$ cat src/rtl/controlador_partida_if.sv
// Control/status bundle between the match controller and the Pong datapath side.
interface controlador_partida_if;
  logic       iniciar;
  logic       pausa;
  logic       ponto_jogador;
  logic       ponto_adversario;
  logic       rebateu;
  logic       reseta_fd;
  logic       avanca_bola;
  logic       pausa_fd;
  logic [2:0] pontos_jogador;
  logic [2:0] pontos_adversario;
  logic       venceu_jogo;
  logic       perdeu_jogo;
  logic [2:0] db_estado;

  // Drives the requests/pulses and observes the controller outputs.
  modport master (
    output iniciar, pausa, ponto_jogador, ponto_adversario, rebateu,
    input  reseta_fd, avanca_bola, pausa_fd, pontos_jogador, pontos_adversario,
           venceu_jogo, perdeu_jogo, db_estado
  );

  // The controller itself.
  modport slave (
    input  iniciar, pausa, ponto_jogador, ponto_adversario, rebateu,
    output reseta_fd, avanca_bola, pausa_fd, pontos_jogador, pontos_adversario,
           venceu_jogo, perdeu_jogo, db_estado
  );
endinterface

$ cat src/rtl/controlador_partida.sv
// Match-level Pong controller: start/serve/pause/end sequencing, scoring and
// the ball-step tick whose period shrinks on every paddle hit.
module controlador_partida #(
  parameter int unsigned PERIODO_INICIAL = 16,
  parameter int unsigned PERIODO_MINIMO  = 4,
  parameter int unsigned DECREMENTO      = 2,
  parameter int unsigned ESPERA_SAQUE    = 8,
  parameter int unsigned PONTOS_VITORIA  = 5,
  parameter int unsigned LARGURA_CONT    = 8
) (
  input  logic                  clk,
  input  logic                  reset,
  controlador_partida_if.slave  bus
);

  localparam int unsigned W = LARGURA_CONT;

  typedef enum logic [2:0] {
    INICIAL = 3'd0,
    PREPARA = 3'd1,
    SAQUE   = 3'd2,
    JOGANDO = 3'd3,
    PAUSADO = 3'd4,
    VENCEU  = 3'd5,
    PERDEU  = 3'd6
  } estado_t;

  estado_t        estado_q, estado_d;
  estado_t        retorno_q, retorno_d;
  logic [2:0]     pontos_j_q, pontos_j_d;
  logic [2:0]     pontos_a_q, pontos_a_d;
  logic [W-1:0]   periodo_q, periodo_d;
  logic [W-1:0]   passo_q, passo_d;
  logic [W-1:0]   saque_q, saque_d;
  logic           pausa_q;
  logic           avanca_q, avanca_d;

  logic           pausa_ev;
  logic [2:0]     pontos_j_inc;
  logic [2:0]     pontos_a_inc;

  assign pausa_ev     = bus.pausa & ~pausa_q;
  assign pontos_j_inc = pontos_j_q + 3'd1;
  assign pontos_a_inc = pontos_a_q + 3'd1;

  // State, counters, scores and the pause edge register.
  always_ff @(posedge clk or negedge reset) begin
    if (!reset) begin
      estado_q   <= INICIAL;
      retorno_q  <= INICIAL;
      pontos_j_q <= 3'd0;
      pontos_a_q <= 3'd0;
      periodo_q  <= W'(PERIODO_INICIAL);
      passo_q    <= '0;
      saque_q    <= '0;
      pausa_q    <= 1'b0;
      avanca_q   <= 1'b0;
    end else begin
      estado_q   <= estado_d;
      retorno_q  <= retorno_d;
      pontos_j_q <= pontos_j_d;
      pontos_a_q <= pontos_a_d;
      periodo_q  <= periodo_d;
      passo_q    <= passo_d;
      saque_q    <= saque_d;
      pausa_q    <= bus.pausa;
      avanca_q   <= avanca_d;
    end
  end

  // Next-state, counter and score update.
  always_comb begin
    estado_d   = estado_q;
    retorno_d  = retorno_q;
    pontos_j_d = pontos_j_q;
    pontos_a_d = pontos_a_q;
    periodo_d  = periodo_q;
    passo_d    = passo_q;
    saque_d    = saque_q;
    avanca_d   = 1'b0;

    case (estado_q)
      INICIAL: begin
        if (bus.iniciar) begin
          estado_d   = PREPARA;
          pontos_j_d = 3'd0;
          pontos_a_d = 3'd0;
        end
      end

      PREPARA: begin
        periodo_d = W'(PERIODO_INICIAL);
        passo_d   = '0;
        saque_d   = '0;
        estado_d  = SAQUE;
      end

      SAQUE: begin
        if (pausa_ev) begin
          estado_d  = PAUSADO;
          retorno_d = SAQUE;
        end else begin
          saque_d = saque_q + W'(1);
          if (saque_q == W'(ESPERA_SAQUE - 1)) begin
            estado_d = JOGANDO;
          end
        end
      end

      JOGANDO: begin
        if (bus.ponto_jogador) begin
          pontos_j_d = pontos_j_inc;
          estado_d   = (pontos_j_inc == 3'(PONTOS_VITORIA)) ? VENCEU : PREPARA;
        end else if (bus.ponto_adversario) begin
          pontos_a_d = pontos_a_inc;
          estado_d   = (pontos_a_inc == 3'(PONTOS_VITORIA)) ? PERDEU : PREPARA;
        end else begin
          if (bus.rebateu) begin
            if (periodo_q >= W'(PERIODO_MINIMO + DECREMENTO)) begin
              periodo_d = periodo_q - W'(DECREMENTO);
            end else begin
              periodo_d = W'(PERIODO_MINIMO);
            end
          end
          if (pausa_ev) begin
            // Counter frozen here so the resumed step keeps its full remaining time.
            estado_d  = PAUSADO;
            retorno_d = JOGANDO;
          end else if (passo_q >= periodo_q - W'(1)) begin
            // >= guards against a period that shrank below the running count.
            passo_d  = '0;
            avanca_d = 1'b1;
          end else begin
            passo_d = passo_q + W'(1);
          end
        end
      end

      PAUSADO: begin
        if (pausa_ev) begin
          estado_d = retorno_q;
        end
      end

      VENCEU, PERDEU: begin
        if (bus.iniciar) begin
          estado_d   = PREPARA;
          pontos_j_d = 3'd0;
          pontos_a_d = 3'd0;
        end
      end

      default: estado_d = INICIAL;
    endcase
  end

  // Moore decode of the state register.
  assign bus.reseta_fd         = (estado_q == INICIAL) || (estado_q == PREPARA);
  assign bus.pausa_fd          = (estado_q == PAUSADO);
  assign bus.venceu_jogo       = (estado_q == VENCEU);
  assign bus.perdeu_jogo       = (estado_q == PERDEU);
  assign bus.db_estado         = estado_q;
  assign bus.avanca_bola       = avanca_q;
  assign bus.pontos_jogador    = pontos_j_q;
  assign bus.pontos_adversario = pontos_a_q;

endmodule

$ cat src/flat_wrapper.sv
// flat-port wrapper written by rule: the top's interface ports become plain ports
module controlador_partida_flat 
#(
  parameter int unsigned PERIODO_INICIAL = 16,
  parameter int unsigned PERIODO_MINIMO  = 4,
  parameter int unsigned DECREMENTO      = 2,
  parameter int unsigned ESPERA_SAQUE    = 8,
  parameter int unsigned PONTOS_VITORIA  = 5,
  parameter int unsigned LARGURA_CONT    = 8
)
  (clk, reset, bus_iniciar, bus_pausa, bus_ponto_jogador, bus_ponto_adversario, bus_rebateu, bus_reseta_fd, bus_avanca_bola, bus_pausa_fd, bus_pontos_jogador, bus_pontos_adversario, bus_venceu_jogo, bus_perdeu_jogo, bus_db_estado);
  controlador_partida_if bus_i ();
  input  logic clk;
  input  logic reset;
  input wire logic [$bits(bus_i.iniciar)-1:0] bus_iniciar;
  input wire logic [$bits(bus_i.pausa)-1:0] bus_pausa;
  input wire logic [$bits(bus_i.ponto_jogador)-1:0] bus_ponto_jogador;
  input wire logic [$bits(bus_i.ponto_adversario)-1:0] bus_ponto_adversario;
  input wire logic [$bits(bus_i.rebateu)-1:0] bus_rebateu;
  output wire logic [$bits(bus_i.reseta_fd)-1:0] bus_reseta_fd;
  output wire logic [$bits(bus_i.avanca_bola)-1:0] bus_avanca_bola;
  output wire logic [$bits(bus_i.pausa_fd)-1:0] bus_pausa_fd;
  output wire logic [$bits(bus_i.pontos_jogador)-1:0] bus_pontos_jogador;
  output wire logic [$bits(bus_i.pontos_adversario)-1:0] bus_pontos_adversario;
  output wire logic [$bits(bus_i.venceu_jogo)-1:0] bus_venceu_jogo;
  output wire logic [$bits(bus_i.perdeu_jogo)-1:0] bus_perdeu_jogo;
  output wire logic [$bits(bus_i.db_estado)-1:0] bus_db_estado;
  assign bus_i.iniciar = bus_iniciar;
  assign bus_i.pausa = bus_pausa;
  assign bus_i.ponto_jogador = bus_ponto_jogador;
  assign bus_i.ponto_adversario = bus_ponto_adversario;
  assign bus_i.rebateu = bus_rebateu;
  assign bus_reseta_fd = bus_i.reseta_fd;
  assign bus_avanca_bola = bus_i.avanca_bola;
  assign bus_pausa_fd = bus_i.pausa_fd;
  assign bus_pontos_jogador = bus_i.pontos_jogador;
  assign bus_pontos_adversario = bus_i.pontos_adversario;
  assign bus_venceu_jogo = bus_i.venceu_jogo;
  assign bus_perdeu_jogo = bus_i.perdeu_jogo;
  assign bus_db_estado = bus_i.db_estado;
  controlador_partida #(.PERIODO_INICIAL(PERIODO_INICIAL), .PERIODO_MINIMO(PERIODO_MINIMO), .DECREMENTO(DECREMENTO), .ESPERA_SAQUE(ESPERA_SAQUE), .PONTOS_VITORIA(PONTOS_VITORIA), .LARGURA_CONT(LARGURA_CONT)) u_core (.clk(clk), .reset(reset), .bus(bus_i));
endmodule
$ cat config.mk
export PLATFORM = asap7
export DESIGN_NAME = controlador_partida_flat
export DESIGN_NICKNAME = d
export VERILOG_FILES = /design/src/rtl/controlador_partida_if.sv /design/src/rtl/controlador_partida.sv /design/src/flat_wrapper.sv
export SDC_FILE = /design/constraint.sdc
export NUM_CORES = 1
export LEC_CHECK = 0
export CORE_AREA = 3 3 10 13.6
export CORNER = BC
export CTS_CLUSTER_DIAMETER = 5
export DETAILED_ROUTE_END_ITERATION = 8
export DIE_AREA = 0 0 13 16.6
export DONT_BUFFER_PORTS = 1
export SYNTH_ARGS = -nofsm -noshare
export SYNTH_HDL_FRONTEND = slang
export SYNTH_SLANG_ARGS = --single-unit
$ cat constraint.sdc
# times in ps, capacitances in fF
create_clock -name clk -period 310 [get_ports clk]
set_input_delay 62 -clock clk [delete_from_list [all_inputs] [get_ports clk]]
set_output_delay 62 -clock clk [all_outputs]
set_load 2 [all_outputs]
$ cat asap7_excerpts/config.mk
# From asap7/config.mk (excerpt)
# The design's config.mk overrides what is set with ?=.
export DONT_USE_CELLS          = *x1p*_ASAP7* *xp*_ASAP7*
export DONT_USE_CELLS          += SDF* ICG*
export IO_PLACER_H             ?= M4
export IO_PLACER_V             ?= M5
export MIN_ROUTING_LAYER       ?= M2
export MIN_CLK_ROUTING_LAYER   ?= M4
export MAX_ROUTING_LAYER       ?= M7
$ cat asap7_excerpts/tech.lef
# From asap7/lef/asap7_tech_1x_201209.lef (excerpt)
LAYER M1
  TYPE ROUTING ;
  DIRECTION VERTICAL ;
  PITCH 0.036 ;
  WIDTH 0.018 ;
END M1
LAYER M2
  TYPE ROUTING ;
  DIRECTION HORIZONTAL ;
  WIDTH 0.018 ;
  PITCH 0.045 0.036 ;
END M2
LAYER M3
  TYPE ROUTING ;
  DIRECTION VERTICAL ;
  PITCH 0.036 ;
  WIDTH 0.018 ;
END M3
LAYER M4
  TYPE ROUTING ;
  DIRECTION HORIZONTAL ;
  PITCH 0.048 ;
  WIDTH 0.024 ;
END M4
LAYER M5
  TYPE ROUTING ;
  DIRECTION VERTICAL ;
  PITCH 0.048 ;
  WIDTH 0.024 ;
END M5
LAYER M6
  TYPE ROUTING ;
  DIRECTION HORIZONTAL ;
  PITCH 0.064 ;
  WIDTH 0.032 ;
END M6
LAYER M7
  TYPE ROUTING ;
  DIRECTION VERTICAL ;
  PITCH 0.064 ;
  WIDTH 0.032 ;
  TYPE ROUTING ;
  DIRECTION VERTICAL ;
END M7
# From asap7/lef/asap7sc7p5t_28_R_1x_220121a.lef (excerpt)
SITE asap7sc7p5t
  CLASS CORE ;
  SIZE 0.054 BY 0.270 ;
END asap7sc7p5t
$ cat asap7_excerpts/setRC.tcl
# From asap7/setRC.tcl (excerpt)
# kohm/um and fF/um, for estimates until the routed wires are extracted.
set_layer_rc -layer M2 -resistance 4.62311E-02 -capacitance 1.84542E-01
set_layer_rc -layer M3 -resistance 3.63251E-02 -capacitance 1.53955E-01
set_layer_rc -layer M4 -resistance 2.03083E-02 -capacitance 1.89434E-01
set_layer_rc -layer M5 -resistance 1.93005E-02 -capacitance 1.71593E-01
set_layer_rc -layer M6 -resistance 1.18619E-02 -capacitance 1.76146E-01
set_layer_rc -layer M7 -resistance 1.25311E-02 -capacitance 1.47030E-01
set_wire_rc -signal -resistance 3.23151E-02 -capacitance 1.73323E-01
set_wire_rc -clock -resistance 5.13971E-02 -capacitance 1.44549E-01
$ cat asap7_excerpts/cells.lib
/* An excerpt, not the whole library; the values are those that the flow read. It holds, for a
   selection of cell families, the type with the most instances after synthesis of the first run.
   Some cells of the worst setup path after layout of the first run are included. Some of that
   path's arcs have their delay table, with only the index points near the path's slews and loads.
   All files have the units and conditions of the first. Other cells, attributes and tables are
   omitted. */
/* asap7/lib/NLDM/asap7sc7p5t_AO_RVT_FF_nldm_211120.lib.gz */
library (asap7sc7p5t_AO_RVT_FF_nldm_211120) {
  delay_model : table_lookup;
  capacitive_load_unit (1,ff);
  leakage_power_unit : "1pW";
  time_unit : "1ps";
  voltage_unit : "1V";
  nom_temperature : 0;
  nom_voltage : 0.77;
  operating_conditions (PVT_0P77V_0C) {
    process : 1;
    temperature : 0;
    voltage : 0.77;
  }
  lu_table_template (delay_template_7x7_x1) {
    variable_1 : input_net_transition;
    variable_2 : total_output_net_capacitance;
  }
  cell (AO21x1_ASAP7_75t_R) {
    area : 0.08748;
    leakage_power () {
      value : 82.0151;
    }
    pin (Y) {
      direction : output;
      function : "(A1 * A2) + (B)";
    }
    pin (A1) {
      direction : input;
      capacitance : 0.620008;
      rise_capacitance : 0.620008;
      fall_capacitance : 0.611597;
    }
    pin (A2) {
      direction : input;
      capacitance : 0.634173;
      rise_capacitance : 0.634173;
      fall_capacitance : 0.634001;
    }
    pin (B) {
      direction : input;
      capacitance : 0.634463;
      rise_capacitance : 0.626818;
      fall_capacitance : 0.634463;
    }
  }
  cell (AO21x2_ASAP7_75t_R) {
    area : 0.10206;
    pin (Y) {
      direction : output;
      function : "(A1 * A2) + (B)";
      timing () {
        related_pin : "A2";
        timing_sense : positive_unate;
        timing_type : combinational;
        cell_rise (delay_template_7x7_x1) {
          index_1 ("5, 10");
          index_2 ("1.44, 2.88");
          values ( \
            "15.0702, 17.6039", \
            "16.5757, 19.0694" \
          );
        }
      }
    }
    pin (A1) {
      direction : input;
      capacitance : 0.619635;
      rise_capacitance : 0.619635;
      fall_capacitance : 0.612907;
    }
    pin (A2) {
      direction : input;
      capacitance : 0.635558;
      rise_capacitance : 0.635482;
      fall_capacitance : 0.635558;
    }
    pin (B) {
      direction : input;
      capacitance : 0.635811;
      rise_capacitance : 0.628616;
      fall_capacitance : 0.635811;
    }
  }
}
/* asap7/lib/NLDM/asap7sc7p5t_INVBUF_RVT_FF_nldm_220122.lib.gz */
library (asap7sc7p5t_INVBUF_RVT_FF_nldm_211120) {
  lu_table_template (delay_template_7x7_x1) {
    variable_1 : input_net_transition;
    variable_2 : total_output_net_capacitance;
  }
  cell (INVx1_ASAP7_75t_R) {
    area : 0.04374;
    leakage_power () {
      value : 32.6162;
    }
    pin (Y) {
      direction : output;
      function : "!A";
      timing () {
        related_pin : "A";
        timing_sense : negative_unate;
        timing_type : combinational;
        cell_rise (delay_template_7x7_x1) {
          index_1 ("10, 20, 40");
          index_2 ("0.72, 1.44, 2.88");
          values ( \
            "6.61307, 8.77241, 12.5882", \
            "8.68634, 11.5546, 16.0743", \
            "11.5826, 15.3862, 21.4407" \
          );
        }
      }
    }
    pin (A) {
      direction : input;
      capacitance : 0.683716;
      rise_capacitance : 0.683678;
      fall_capacitance : 0.683716;
    }
  }
}
/* asap7/lib/NLDM/asap7sc7p5t_SIMPLE_RVT_FF_nldm_211120.lib.gz */
library (asap7sc7p5t_SIMPLE_RVT_FF_nldm_250407) {
  lu_table_template (delay_template_7x7) {
    variable_1 : input_net_transition;
    variable_2 : total_output_net_capacitance;
  }
  cell (AND2x2_ASAP7_75t_R) {
    area : 0.08748;
    cell_leakage_power : 91.3895;
    leakage_power () {
      value : 91.3895;
    }
    pin (Y) {
      direction : output;
      function : "(A * B)";
    }
    pin (A) {
      direction : input;
      capacitance : 0.565527;
      rise_capacitance : 0.565527;
      fall_capacitance : 0.554236;
    }
    pin (B) {
      direction : input;
      capacitance : 0.577011;
      rise_capacitance : 0.576139;
      fall_capacitance : 0.577011;
    }
  }
  cell (NAND2x1_ASAP7_75t_R) {
    area : 0.08748;
    cell_leakage_power : 73.0228;
    leakage_power () {
      value : 73.0228;
    }
    pin (Y) {
      direction : output;
      function : "(!A) + (!B)";
    }
    pin (A) {
      direction : input;
      capacitance : 1.07898;
      rise_capacitance : 1.07898;
      fall_capacitance : 1.04531;
    }
    pin (B) {
      direction : input;
      capacitance : 1.08055;
      rise_capacitance : 1.07894;
      fall_capacitance : 1.08055;
    }
  }
  cell (OR3x1_ASAP7_75t_R) {
    area : 0.08748;
    pin (Y) {
      direction : output;
      function : "(A) + (B) + (C)";
      timing () {
        related_pin : "C";
        timing_sense : positive_unate;
        timing_type : combinational;
        cell_fall (delay_template_7x7) {
          index_1 ("10, 20, 40");
          index_2 ("0.72, 1.44, 2.88");
          values ( \
            "20.6325, 23.1986, 27.4568", \
            "22.3352, 24.8895, 29.1497", \
            "24.8863, 27.5249, 31.9081" \
          );
        }
      }
    }
    pin (A) {
      direction : input;
      capacitance : 0.653695;
      rise_capacitance : 0.653695;
      fall_capacitance : 0.652467;
    }
    pin (B) {
      direction : input;
      capacitance : 0.613187;
      rise_capacitance : 0.60146;
      fall_capacitance : 0.613187;
    }
    pin (C) {
      direction : input;
      capacitance : 0.646268;
      rise_capacitance : 0.633163;
      fall_capacitance : 0.646268;
    }
  }
  cell (OR4x2_ASAP7_75t_R) {
    area : 0.11664;
    pin (Y) {
      direction : output;
      function : "(A) + (B) + (C) + (D)";
      timing () {
        related_pin : "C";
        timing_sense : positive_unate;
        timing_type : combinational;
        cell_fall (delay_template_7x7) {
          index_1 ("10, 20, 40, 80");
          index_2 ("2.88, 5.76, 11.52");
          values ( \
            "35.3186, 40.5636, 49.1541", \
            "37.0467, 42.2917, 50.8846", \
            "40.4303, 45.6838, 54.2735", \
            "45.891, 51.3268, 60.1022" \
          );
        }
      }
      timing () {
        related_pin : "D";
        timing_sense : positive_unate;
        timing_type : combinational;
        cell_fall (delay_template_7x7) {
          index_1 ("10, 20");
          index_2 ("1.44, 2.88, 5.76, 11.52");
          values ( \
            "32.4115, 35.6892, 40.9294, 49.5161", \
            "33.878, 37.1541, 42.398, 50.9912" \
          );
        }
      }
    }
    pin (A) {
      direction : input;
      capacitance : 0.656953;
      rise_capacitance : 0.656953;
      fall_capacitance : 0.655805;
    }
    pin (B) {
      direction : input;
      capacitance : 0.61397;
      rise_capacitance : 0.602273;
      fall_capacitance : 0.61397;
    }
    pin (C) {
      direction : input;
      capacitance : 0.611683;
      rise_capacitance : 0.599487;
      fall_capacitance : 0.611683;
    }
    pin (D) {
      direction : input;
      capacitance : 0.629715;
      rise_capacitance : 0.616013;
      fall_capacitance : 0.629715;
    }
  }
}
/* asap7/lib/NLDM/asap7sc7p5t_SEQ_RVT_FF_nldm_220123.lib */
library (asap7sc7p5t_SEQ_RVT_FF_nldm_220123) {
  lu_table_template (delay_template_7x7) {
    variable_1 : input_net_transition;
    variable_2 : total_output_net_capacitance;
  }
  cell (DFFASRHQNx1_ASAP7_75t_R) {
    area : 0.37908;
    leakage_power () {
      value : 190.671;
    }
    pin (QN) {
      direction : output;
      function : "IQN";
      timing () {
        related_pin : "CLK";
        timing_sense : non_unate;
        timing_type : rising_edge;
        cell_rise (delay_template_7x7) {
          index_1 ("10, 20, 40");
          index_2 ("5.76, 11.52, 23.04");
          values ( \
            "57.5094, 74.0094, 104.727", \
            "60.2201, 76.7139, 107.432", \
            "64.1477, 80.6348, 111.372" \
          );
        }
      }
    }
    pin (CLK) {
      direction : input;
      capacitance : 0.503152;
      rise_capacitance : 0.503152;
      fall_capacitance : 0.502958;
    }
    pin (D) {
      direction : input;
      capacitance : 0.623429;
      rise_capacitance : 0.623429;
      fall_capacitance : 0.620511;
    }
    pin (RESETN) {
      direction : input;
      capacitance : 0.802909;
      rise_capacitance : 0.802909;
      fall_capacitance : 0.800303;
    }
    pin (SETN) {
      direction : input;
      capacitance : 1.16446;
      rise_capacitance : 1.16211;
      fall_capacitance : 1.16446;
    }
    ff (IQN,IQNN) {
      clear : "!SETN";
      clocked_on : "CLK";
      next_state : "!D";
      preset : "!RESETN";
    }
  }
}
# Cells and area after synthesis of the first run, for the excerpt's cell types
# synth_cell_usage
lib_cell	n	area_um2
DFFASRHQNx1	36	13.647
INVx1	35	1.531
AO21x1	24	2.100
AND2x2	22	1.925
NAND2x1	15	1.312
OR3x1	11	0.962
OR4x2	2	0.233
AO21x2	2	0.204
types not in the excerpt (29)	114	12.451
total	261	34.365

# Cell delays on the worst setup path of the routed design of the first run
# Loads are pin plus wire capacitance. Wire resistance can move a delay away from a plain table lookup.
# layout_launch
path_kind	register -> register
launch_clock_arrival_ps	38.9
# layout_path_arcs
lib_cell	pins	edge_in_out	input_wire_delay_ps	input_slew_ps	output_load_fF	arc_delay_ps	t_out_ps
DFFASRHQNx1	CLK -> QN	rise -> rise	0.0	24.7	11.81	78.1	117.0
INVx8	A -> Y	rise -> fall	0.7	80.4	8.51	13.5	131.2
OR4x2	C -> Y	fall -> fall	0.5	20.6	3.40	38.0	169.6
OR3x2	C -> Y	fall -> fall	0.4	17.7	3.08	29.8	199.8
OR4x2	D -> Y	fall -> fall	0.2	14.8	4.09	38.4	238.3
OR3x1	C -> Y	fall -> fall	0.5	20.2	2.10	26.8	265.7
INVx1	A -> Y	fall -> rise	0.1	16.1	0.68	7.7	273.5
AO21x2	A2 -> Y	rise -> rise	0.1	8.8	0.66	14.9	288.4
# layout_capture
t_arrival_ps	288.5
required_time_ps	337.4
slack_ps	48.9

==> summary by stage, run 1 <==
Route
In the detailed route, the total length drawn on M3 is roughly 370 um. The detailed router finished its first iteration with ~120 violations. The count of nets left with antenna violations after detail routing is 0. After detailed routing, the wire length on M2 is approximately 230 um. Before antenna repair, the detailed router went through 4 iterations. The number of remaining DRC errors is 0.

The detailed-route wire length is between 600 and 700 um. Using the TritonRoute via totals, the vias-per-cell ratio works out to about 6.4. Detailed routing inserted a total of about 2,400 vias. Dividing the detail-routed wire length by the instance count gives approximately 1.8 um. The length of routed M4 wiring is ~77 um.

Timing
Setup repair after global routing left no endpoint under its margin. In the final timing run, aggregate negative setup slack is 0 ps. The share of the cycle needed by the critical path after routing is between 80% and 90%.

The max-slew violation count was 0. The number of setup violations in the final report is 0. The smallest clock period supported by the final layout is computed as around 260 ps.

The hold slack is between 3 and 4 ps. At the pin with the least slew margin, the transition time is around 80 ps. Headroom to the max-slew limit came out at about three quarters. The worst setup skew after layout is 3.32 ps. The number of hold violations in the final report is 0.

Derived from the worst setup path, the maximum achievable clock frequency is 3.83 GHz.

Floorplan
After floorplanning, the core was sized to cover 71.5 um2. The width of the chip is roughly 13 um. The initial utilization of the core area, before any placement, comes to a little under 50%. The number of top-level pins is 21. The total die area is roughly 220 um2. The floorplan has 38 rows. The overall die height is 16.6 um.

Clocking
The maximum level of the CTS H-tree is 2. At the later pin of the worst-skew pair, clock insertion delay measures between 30 and 40 ps. The CTS sink count is 36. After clock tree synthesis, the clock-pin slew on the worst setup and hold paths is about 25 ps.

After clock tree synthesis, the setup repair step added 0 buffers. Buffers inserted during clock tree synthesis total 5. The maximum number of buffers from clock root to sink is 2. The clock tree root driver cell is BUFx2_ASAP7_75t_R. TritonCTS built the clock tree.

Finish
The count of inserted antenna diode cells is 0. The share of final-layout standard cells stronger than drive strength 1 is between 20% and 30%. The final layout contains between 300 and 400 nets.

The area growth from synthesis to layout is 12.5%. The number of filler instances in the final layout is around 410.

Synthesis
The gate count of the mapped netlist is roughly 260. The area of the mapped netlist is between 30 and 40 um2. After synthesis, the netlist uses 37 different library cells. Among all flip-flop cells after synthesis, the most frequent one is DFFASRHQNx1_ASAP7_75t_R.

The share of async-settable or async-resettable flops after synthesis is 100%. The Yosys warning count is 1. After synthesis, the mean cell area works out to between 0.1 and 0.15 um2.

The sequential element share of the synthesized area is about 40%. Synthesis inferred 36 register bits.

Status
The flow ran to the end, and the final reports show no timing, DRC or antenna violations.

Setup path
The slowest stage of the critical path belongs to the cell DFFASRHQNx1_ASAP7_75t_R. The worst setup path is launched from a register. By instance count, the cell type seen most on the critical path is OR4x2_ASAP7_75t_R. The category of the most critical setup path is reg2reg. Data on the critical path is required at its endpoint by between 300 and 400 ps. The highest fanout seen on the critical path is 9. The number of buffers and inverters on the critical path is 2. The longest individual stage delay on the worst path is between 70 and 80 ps. The cell family contributing the most delay on the critical path is simple AND/OR/NAND/NOR gates. The worst endpoint data arrival time is ~290 ps. The signal on the critical path passes through INVx8 -> OR4x2 -> OR3x2 -> OR4x2 -> OR3x1 -> INVx1 -> AO21x2.

The nature of the critical path endpoint is a register.

Pwr
The leakage power is 20.8 nW. Across the VDD grid, the largest voltage drop is 4290 uV. For this design the ratio of total power to cell area is between 20,000 and 25,000 nW/um2.

Global routing
The number of global-route vias before repair was 2,284. The pin count of the biggest net entering global routing is 37. The global route total overflow is 0. The first global-routing pass estimated 1.13 mm of wire.

Global routing used about 4.0% of the available tracks.

Placed design
The number of buffers inserted by port buffering is 0. The wire-length estimate of the detail-placed layout is roughly 540 um. Routability-driven placement finished with a final weighted congestion of ~0.54.

Flow run
The number of max-cap violations is 0.

Min path
The type of the tightest min-delay check is in2async.
## layer usage
layer,global-route usage (%),up-vias,part of all wire [%]
M1,-,945,-
M2,7.39,1360,32
M3,8.57,121,54
M4,2.33,16,11
M5,1.18,0,2.7
M6,0,0,0
M7,0,-,0
## worst register-to-register path: stages (launching register included)
cell	delay, ps
DFFASRHQNx1_ASAP7_75t_R	78
INVx8_ASAP7_75t_R	14
OR4x2_ASAP7_75t_R	38
OR3x2_ASAP7_75t_R	30
OR4x2_ASAP7_75t_R	39
OR3x1_ASAP7_75t_R	27
INVx1_ASAP7_75t_R	8
AO21x2_ASAP7_75t_R	15
## cell usage in the layout, fill, tap and decap left out, drive strengths merged
cell type	netlist	layout
OA211	10	10
AND3	22	22
XOR2	1	1
XNOR2	9	9
TIEHI	1	36
NOR2	11	11
AND2	22	22
AO22	1	1
OAI21	3	3
DFFASRHQN	36	36
OR3	16	16
OA22	2	2
MAJ	1	1
OR2	5	5
AND4	7	7
BUF	4	10
AO32	3	3
INV	37	38
OAI22	2	2
AOI21	5	5
AO21	26	26
NAND2	15	15
AND5	3	3
OA21	14	14
OR5	1	1
OR4	4	4
## stage by stage
step / power [W] / std cells / worst slack, ps / instance area (um2) / util (%)
3_5_place_dp: 0.000715 / 370 / 53.4 / 37.8 / 52.9
4_1_cts: 0.000825 / 378 / 50.6 / 38.6 / 54.0
6_report: 0.000821 / 379 / 48.9 / 38.7 / 54.1
2_1_floorplan: 0.000675 / 296 / 67.1 / 35.9 / -
3_3_place_gp: 0.000715 / 370 / 54.5 / 37.8 / 52.9
5_1_grt: 0.000858 / 379 / 44.5 / 38.7 / 54.1
## what timing repair did
action / 4_1_cts / 5_1_grt
hold endpoints to repair: 0 / 6
resized for setup: 0 / 0
hold buffers: 0 / 1
## synthesized netlist by cell type (2+ instances only)
library cell             count  share of area [%]
OAI22x1_ASAP7_75t_R          2               0.85
AO21x1_ASAP7_75t_R          24                6.1
AND4x1_ASAP7_75t_R           6                1.8
NAND2x1_ASAP7_75t_R         15                3.8
AO32x1_ASAP7_75t_R           3                1.0
OR4x1_ASAP7_75t_R            2               0.59
AND2x2_ASAP7_75t_R          22                5.6
OR2x2_ASAP7_75t_R            4                1.0
OA21x2_ASAP7_75t_R          14                4.2
DFFASRHQNx1_ASAP7_75t_R     36                 40
BUFx6f_ASAP7_75t_R           2               0.85
OA22x2_ASAP7_75t_R           2               0.85
AOI21x1_ASAP7_75t_R          5                1.7
AO21x2_ASAP7_75t_R           2               0.59
OA211x2_ASAP7_75t_R         10                3.4
OR3x4_ASAP7_75t_R            4                1.5
AND5x1_ASAP7_75t_R           3                1.0
AND3x1_ASAP7_75t_R          22                5.6
OAI21x1_ASAP7_75t_R          3                1.0
OR4x2_ASAP7_75t_R            2               0.68
INVx1_ASAP7_75t_R           35                4.5
NOR2x1_ASAP7_75t_R          11                2.8
OR3x1_ASAP7_75t_R           11                2.8
XNOR2x2_ASAP7_75t_R          8                3.7
## cell type report
class	count	area (um2)	area share, %
Multi-Input combinational cell	183	18.5	47.8
Sequential cell	36	13.6	35.3
Tap cell	76	2.22	5.73
Inverter	37	1.76	4.56
Tie cell	36	1.57	4.07
Clock buffer	7	0.671	1.74
Timing Repair Buffer	3	0.248	0.641
Clock inverter	1	0.0729	0.189
## kinds of logic (layout without fill, tap and decap cells)
group / Yosys count / after routing / share of synthesized area (%)
other cells: 1 / 36 / 0.127
simple gates: 106 / 106 / 28.6
fa+ha+maj: 1 / 1 / 0.382
xor+xnor: 10 / 10 / 4.71
compound gates: 66 / 66 / 20.1
flops: 36 / 36 / 39.7
buf+inv: 41 / 48 / 6.45
## registers in the layout, summed over array words and instances, names as in the netlist
name	count
u_core.passo_q	8
u_core.saque_q	8
u_core.periodo_q	7
u_core.bus.db_estado	3
u_core.bus.pontos_adversario	3
u_core.bus.pontos_jogador	3
u_core.retorno_q	2
u_core.bus.avanca_bola	1
u_core.pausa_q	1
## final timing paths
check | start | endpoint | slack (ps) | depth (start not counted)
max in group asynchronous | reset | u_core.periodo_q[1] | 275 | 1
min reg2reg | u_core.periodo_q[6] | u_core.periodo_q[6] | 46 | 1
max | u_core.bus.db_estado[0] | u_core.saque_q[7] | 49 | 7
min | reset | u_core.periodo_q[4] | 3 | 0
min in group clk | bus_pausa | u_core.pausa_q | 9 | 0
max reg2reg | u_core.bus.db_estado[0] | u_core.saque_q[7] | 49 | 7
## power breakdown
part	leakage [nW]	internal (W)	switching, W	total, W
logic	16.4	0.000234	0.000233	0.000468
registers	3.80	0.000184	0.0000603	0.000245
clock network	0.538	0.0000493	0.0000600	0.000109
total	20.8	0.000468	0.000353	0.000821
Power figures use the tool's default switching activity.
==> inputs of run 2 (changes only) <==
- clock period: 310 -> 241 ps (I/O delays scaled with it)
==> run 2 against run 1 <==
Design area up 3.3%. Clock power up 24%. Non-clock buffer count up 15. Flip-flop and latch count unchanged. Cell count up 3.7%. Routed wire length up 1.9%. Clock skew up 0.63 ps. Global-route usage about the same. Utilization up 1.8 points. Critical endpoint is now u_core.passo_q[4].
==> summary by stage, run 2 (synthesized netlist as in run 1, its figures left out) <==
Placed design
The count of placed standard cells including taps was 382 (+3.2%). The global placement routability congestion is 0.544 (+0.61%). The post-place instance area is 38.9 um2 (+2.9%).

The number of buffers inserted by port buffering is 0 (unchanged). The placed wire-length estimate after detailed placement is 546 um (+0.98%).

Min path
The start point of the worst hold path is bus_pausa. Counting instances, the worst hold path has a depth of 1. The tightest min-delay check is of the in2reg type. The worst hold path endpoint is u_core.pausa_q.

Floorplan
The number of standard-cell rows in the floorplan is 38 (unchanged). The starting utilization of the core area was 48.1% (unchanged). The number of top-level pins is 21 (unchanged). The overall die height was 16.6 um (unchanged). The core area was 71.5 um2 (unchanged). The width of the chip is 13 um (unchanged). The total die area is 216 um2 (unchanged).

Pwr
The leakage power is 22.2 nW (+6.8%). The power density normalized to cell area is 27,700 nW/um2 (+30%). The maximum vdd drop is 5410 uV (+26%).

Setup path
The required time reported for the critical path endpoint was 277 ps (-61 ps). The category of the most critical setup path is reg2reg. The worst reg-to-reg path cell count is 8 (+1).

The worst-case register-to-register setup slack is 5 ps (-43 ps). The worst endpoint data arrival time is 271 ps (-17 ps). STA classifies the critical path endpoint as a register. The highest fanout seen on the critical path was 9 (unchanged). The beginning of the worst register-to-register path is u_core.periodo_q[1]. The terminus of the critical flop-to-flop path is u_core.passo_q[4]. The startpoint type of the worst setup path is a register.

Finish
The share of final-layout standard cells stronger than drive strength 1 came to 31.5% (+3.2 points). The area growth from synthesis to layout is 16.2%. In the final layout, the registers with the most flip-flops are u_core.passo_q: 8 flops, u_core.saque_q: 8 flops, u_core.periodo_q: 7 flops.

The final instance area is 39.9 um2 (+3.3%). The count of inserted antenna diode cells came to 0 (unchanged). The count of nets after finishing is 324 (+4.9%). The non-filler instance count after layout is 393 (+3.7%). In the layout the commonest cells are DFFASRHQNx1_ASAP7_75t_R (36), TIEHIx1_ASAP7_75t_R (36), INVx1_ASAP7_75t_R (35), AO21x1_ASAP7_75t_R (24). The number of filler instances in the final layout is 426 (+3.6%).

Global routing
The number of global-route vias before repair came to 2,329 (+2.0%). The global route total overflow is 0 (unchanged). The global-route wire length before repair is 1.13 mm (+0.35%).

The pin count of the biggest net entering global routing came to 37 (unchanged). The total global-route track usage is 4.04% (+0.022 points).

Timing
The transition time at the pin with the least slew margin is 124 ps (+43.4 ps). The final period demand of the worst path came to 236 ps (-25.5 ps). The share of the cycle needed by the critical path after routing is 97.7% (+14 points).

The worst setup skew after layout is 3.95 ps (+0.634 ps). The number of hold violations in the final report is 0 (unchanged). Setup repair after global routing left no endpoint under its margin.

The max-slew violation count is 0 (unchanged). The max-slew headroom at the worst pin was 61.3% (-14 points). The number of setup violations in the final report is 0 (unchanged).

The top achievable clock speed is 4.25 GHz (+11%).

Clocking
The maximum level of the CTS H-tree is 2 (unchanged). The clock-pin slew of the registers on the worst-case setup and hold paths was 25 ps (about the same). The maximum number of buffers from clock root to sink is 2 (unchanged).

The CTS sink count came to 36 (unchanged). The clock tree root driver cell is BUFx2_ASAP7_75t_R. The TritonCTS clock tree is built. The number of gates resized after CTS is 0 (unchanged). The latest clock arrival within the worst-skew pair is 39 ps (about the same).

The total clock buffers created by CTS is 5 (unchanged).

Route
The detailed-route wire length is 709 um (+1.9%). The total number of vias is 2,471 (+1.2%). The iteration-0 DRC count of the detailed router came to 67 (-45%). The count of nets left with antenna violations after detail routing is 0 (unchanged).

The total iterations of the first detailed-routing run is 4 (unchanged). The length of routed M4 wiring was 62 um (-19%). The average detailed-routed wire length per instance was 1.80 um (-1.8%).

The number of remaining DRC errors was 0 (unchanged). The routed wire length on M3 came to 392 um (+5.1%). The via count normalized by instance count is 6.29 (-2.4%). The M2 routed wirelength after detailed routing was 238 um (+5.3%).

Flow run
The number of max-cap violations is 0 (unchanged).

Status
The run finished with clean final reports.
-- run 2: metrics by stage --
step           setup TNS [ps]  hold WS [ps]  worst slack [ps]  utilization [%]  power, W
4_1_cts                     0          5.38              7.11             55.8   0.00111
2_1_floorplan               0          22.4              5.29                -  0.000868
6_report                    0          5.63              5.43             55.9   0.00111
5_1_grt                     0          2.55             0.816             55.9   0.00115
3_5_place_dp            -2.40          32.9            -0.722             54.5  0.000969
3_3_place_gp                0          34.5             0.226             54.5  0.000967
-- run 2: report_power, final --
part           internal (W)  switching [W]
combinational      0.000345       0.000338
sequential         0.000237      0.0000513
clock             0.0000612      0.0000743
-- run 2: what timing repair did --
item	in CTS	in global routing
hold buffers	2	0
setup buffers	1	1
setup endpoints to repair	5	1
hold endpoints to repair	37	0
-- run 2: final cells by class --
type                            count  area (um2)  area share, %
Multi-Input combinational cell    183        18.5           46.2
Sequential cell                    36        13.6           34.2
Tap cell                           76        2.22           5.55
Inverter                           37        1.76           4.42
Timing Repair Buffer               18        1.60           4.02
Tie cell                           36        1.57           3.94
Clock buffer                        7       0.671           1.68
-- run 2: worst max-delay path by stage --
stage                         from  slack [ps]  cells past startpoint           endpoint
5_1_grt        u_core.periodo_q[1]         0.8                      8  u_core.passo_q[4]
6_report       u_core.periodo_q[1]           5                      8  u_core.passo_q[4]
3_5_place_dp   u_core.periodo_q[5]        -0.7                      7  u_core.passo_q[4]
4_1_cts        u_core.periodo_q[2]           7                      8  u_core.passo_q[4]
2_1_floorplan  u_core.periodo_q[2]           5                      7  u_core.passo_q[1]
3_3_place_gp   u_core.periodo_q[5]         0.2                      7  u_core.passo_q[4]
-- run 2: critical path: stages, from the launching register on --
cell                     delay (ps)
DFFASRHQNx1_ASAP7_75t_R          49
BUFx6f_ASAP7_75t_R               18
AND4x1_ASAP7_75t_R               26
XNOR2x2_ASAP7_75t_R              28
AND2x2_ASAP7_75t_R               14
OR5x1_ASAP7_75t_R                25
AO21x2_ASAP7_75t_R               26
OA211x2_ASAP7_75t_R              29
AO21x1_ASAP7_75t_R               16
-- run 2: routing by layer --
metal	vias to the layer above	share of wire, %	GRT usage, %
M2	1399	34	7.08
M5	0	2.3	1.15
M6	0	0	0
M1	973	-	-
M3	83	55	8.94
M7	-	0	0
M4	16	8.7	2.35
==> inputs of run 3 (changes only) <==
- CELL_PAD_IN_SITES_DETAIL_PLACEMENT: not set -> 0
- CELL_PAD_IN_SITES_GLOBAL_PLACEMENT: not set -> 1
- PLACE_DENSITY_LB_ADDON: not set -> 0.1
==> run 3 against run 2 <==
Non-clock buffer count down 1. Combinational power down 2%. Largest power group unchanged. Setup slack better by 1.7 ps. Utilization down 0.12 points. Critical path type unchanged. Critical endpoint is now u_core.passo_q[7]. Routed wire length up 0.99%. Clock skew up 0.093 ps. First-iteration DRC count up 16%. Cell count down 0.25%.
==> summary by stage, run 3 (synthesized netlist as in run 1, its figures left out) <==
Setup path
The beginning of the worst register-to-register path is u_core.periodo_q[1]. The cell type of the slowest stage on the worst timing path is DFFASRHQNx1_ASAP7_75t_R. The highest fanout seen on the critical path is 8 (-1). The required time reported for the critical path endpoint is 278 ps (about the same).

The startpoint type of the worst setup path is a register. STA classifies the critical path endpoint as a register. The combined buffer and inverter count along the critical path is 0 (-1). The longest individual stage delay on the worst path came to 48 ps (about the same). The critical path goes through AND5x1 -> XNOR2x2 -> XNOR2x1 -> OR5x1 -> AO21x2 -> OA211x2 -> AO21x1.

The source of the critical timing path is u_core.periodo_q[1]. The worst endpoint data arrival time is 271 ps (about the same). The cell family contributing the most delay on the critical path is compound AO/OA/AOI/OAI gates. The worst setup path is of the reg2reg kind.

Finish
The count of inserted antenna diode cells was 0 (unchanged). The share of final-layout standard cells stronger than drive strength 1 was 31.3% (-0.22 points). From synthesis to final layout, the design area changed by 16.0%. The count of nets after finishing is 323 (-0.31%). The final instance area is 39.8 um2 (-0.22%). The number of filler instances in the final layout is 429 (+0.70%).

In the layout the commonest cells are DFFASRHQNx1_ASAP7_75t_R (36), TIEHIx1_ASAP7_75t_R (36), INVx1_ASAP7_75t_R (35), AO21x1_ASAP7_75t_R (24). In the final layout, the registers with the most flip-flops are u_core.passo_q: 8 flops, u_core.saque_q: 8 flops, u_core.periodo_q: 7 flops.

Route
The total number of vias is 2,435 (-1.5%). The detailed-route wire length is 716 um (+0.99%). The total iterations of the first detailed-routing run is 4 (unchanged). The count of nets left with antenna violations after detail routing was 0 (unchanged). The iteration-0 DRC count of the detailed router was 78 (+16%). The via count normalized by instance count is 6.21 (-1.2%).

The average detailed-routed wire length per instance is 1.83 um (+1.2%). The number of remaining DRC errors is 0 (unchanged).

Timing
The final period demand of the worst path is 234 ps (-1.71 ps). The number of setup violations in the final report is 0 (unchanged). The number of hold violations in the final report is 0 (unchanged). Setup repair after global routing left no endpoint under its margin. The transition time at the pin with the least slew margin is 129 ps (+4.70 ps). The share of the cycle needed by the critical path after routing was 97.0% (-0.71 points). The accumulated negative setup slack is 0 ps (unchanged). The worst setup skew after layout is 4.04 ps (+0.0934 ps). The max-slew headroom at the worst pin came to 59.8% (-1.5 points). The max-slew violation count came to 0 (unchanged). The top achievable clock speed is 4.28 GHz (+0.73%).

Clocking
The clock tree root driver cell is BUFx2_ASAP7_75t_R. The maximum level of the CTS H-tree is 2 (unchanged). The latest clock arrival within the worst-skew pair is 39 ps (about the same). The cts-stage hold buffer count is 2 (unchanged).

The clock-pin slew of the registers on the worst-case setup and hold paths came to 24 ps (about the same). The total clock buffers created by CTS is 5 (unchanged). The maximum number of buffers from clock root to sink came to 2 (unchanged). The CTS sink count is 36 (unchanged). The number of gates resized after CTS is 0 (unchanged).

TritonCTS built the clock tree. The number of buffers inserted to repair setup after CTS is 0 (-1).

Global routing
The pin count of the biggest net entering global routing came to 37 (unchanged). The global-route wire length before repair is 1.17 mm (+3.1%). The total global-route track usage is 4.14% (+0.097 points).

The global route total overflow is 0 (unchanged). The number of global-route vias before repair came to 2,392 (+2.7%).

Min path
The worst hold path begins at bus_pausa. The path class of the tightest hold or removal check is in2reg.

Pwr
The maximum vdd drop came to 5330 uV (-1.5%). The power density normalized to cell area is 27,500 nW/um2 (-0.81%). The leakage power is 22.2 nW (about the same).

Floorplan
The number of top-level pins is 21 (unchanged). The starting utilization of the core area came to 48.1% (unchanged). The total die area is 216 um2 (unchanged). The overall die height is 16.6 um (unchanged). The core area is 71.5 um2 (unchanged). The width of the chip is 13 um (unchanged). The number of standard-cell rows in the floorplan is 38 (unchanged).

Placed design
The global placement routability congestion is 0.551 (+1.2%). The number of buffers inserted by port buffering is 0 (unchanged). The post-place instance area was 39.0 um2 (+0.22%). The placed wire-length estimate after detailed placement is 561 um (+2.7%).

Flow run
The number of max-cap violations is 0 (unchanged).

Status
The flow ran to the end, and the final reports show no timing, DRC or antenna violations.
-- run 3: metal layers --
layer,global-route usage (%),wire length (um)
M2,7.11,218
M6,0,0
M7,0,0
M5,1.57,26
M3,9.18,401
M4,2.13,69
-- run 3: through the flow --
stage	total power [W]	std cells	hold WS (ps)	setup slack (ps)	utilization [%]
3_3_place_gp	0.000960	383	32.8	12.4	54.6
3_5_place_dp	0.000963	383	32.6	10.9	54.6
5_1_grt	0.00114	392	3.88	1.87	55.8
2_1_floorplan	0.000868	296	22.4	5.29	-
6_report	0.00110	392	7.14	7.14	55.8
4_1_cts	0.00110	392	5.90	7.96	55.8
-- run 3: worst register-to-register path: stages, from the launching register on --
cell                     delay, ps
DFFASRHQNx1_ASAP7_75t_R         48
AND5x1_ASAP7_75t_R              32
XNOR2x2_ASAP7_75t_R             31
XNOR2x1_ASAP7_75t_R             16
OR5x1_ASAP7_75t_R               33
AO21x2_ASAP7_75t_R              26
OA211x2_ASAP7_75t_R             30
AO21x1_ASAP7_75t_R              16
-- run 3: cell type report --
class | instances | area (um2) | area share (%)
Clock buffer | 7 | 0.671 | 1.68
Inverter | 37 | 1.76 | 4.43
Timing Repair Buffer | 17 | 1.52 | 3.81
Tap cell | 76 | 2.22 | 5.56
Tie cell | 36 | 1.57 | 3.95
Sequential cell | 36 | 13.6 | 34.2
Multi-Input combinational cell | 183 | 18.5 | 46.3
-- run 3: power breakdown --
part	internal, W	leakage, nW	switching [W]
Sequential	0.000237	3.80	0.0000513
Clock	0.0000612	0.489	0.0000740
Combinational	0.000337	17.9	0.000335
-- run 3: path summary, 6_finish.rpt --
check	to	slack [ps]	cells past startpoint
max in group asynchronous	u_core.periodo_q[4]	156	1
min in group asynchronous	u_core.passo_q[5]	24	1
min	u_core.pausa_q	7	1
max reg2reg	u_core.passo_q[7]	7	7
max	u_core.passo_q[7]	7	7
min reg2reg	u_core.retorno_q[1]	47	2
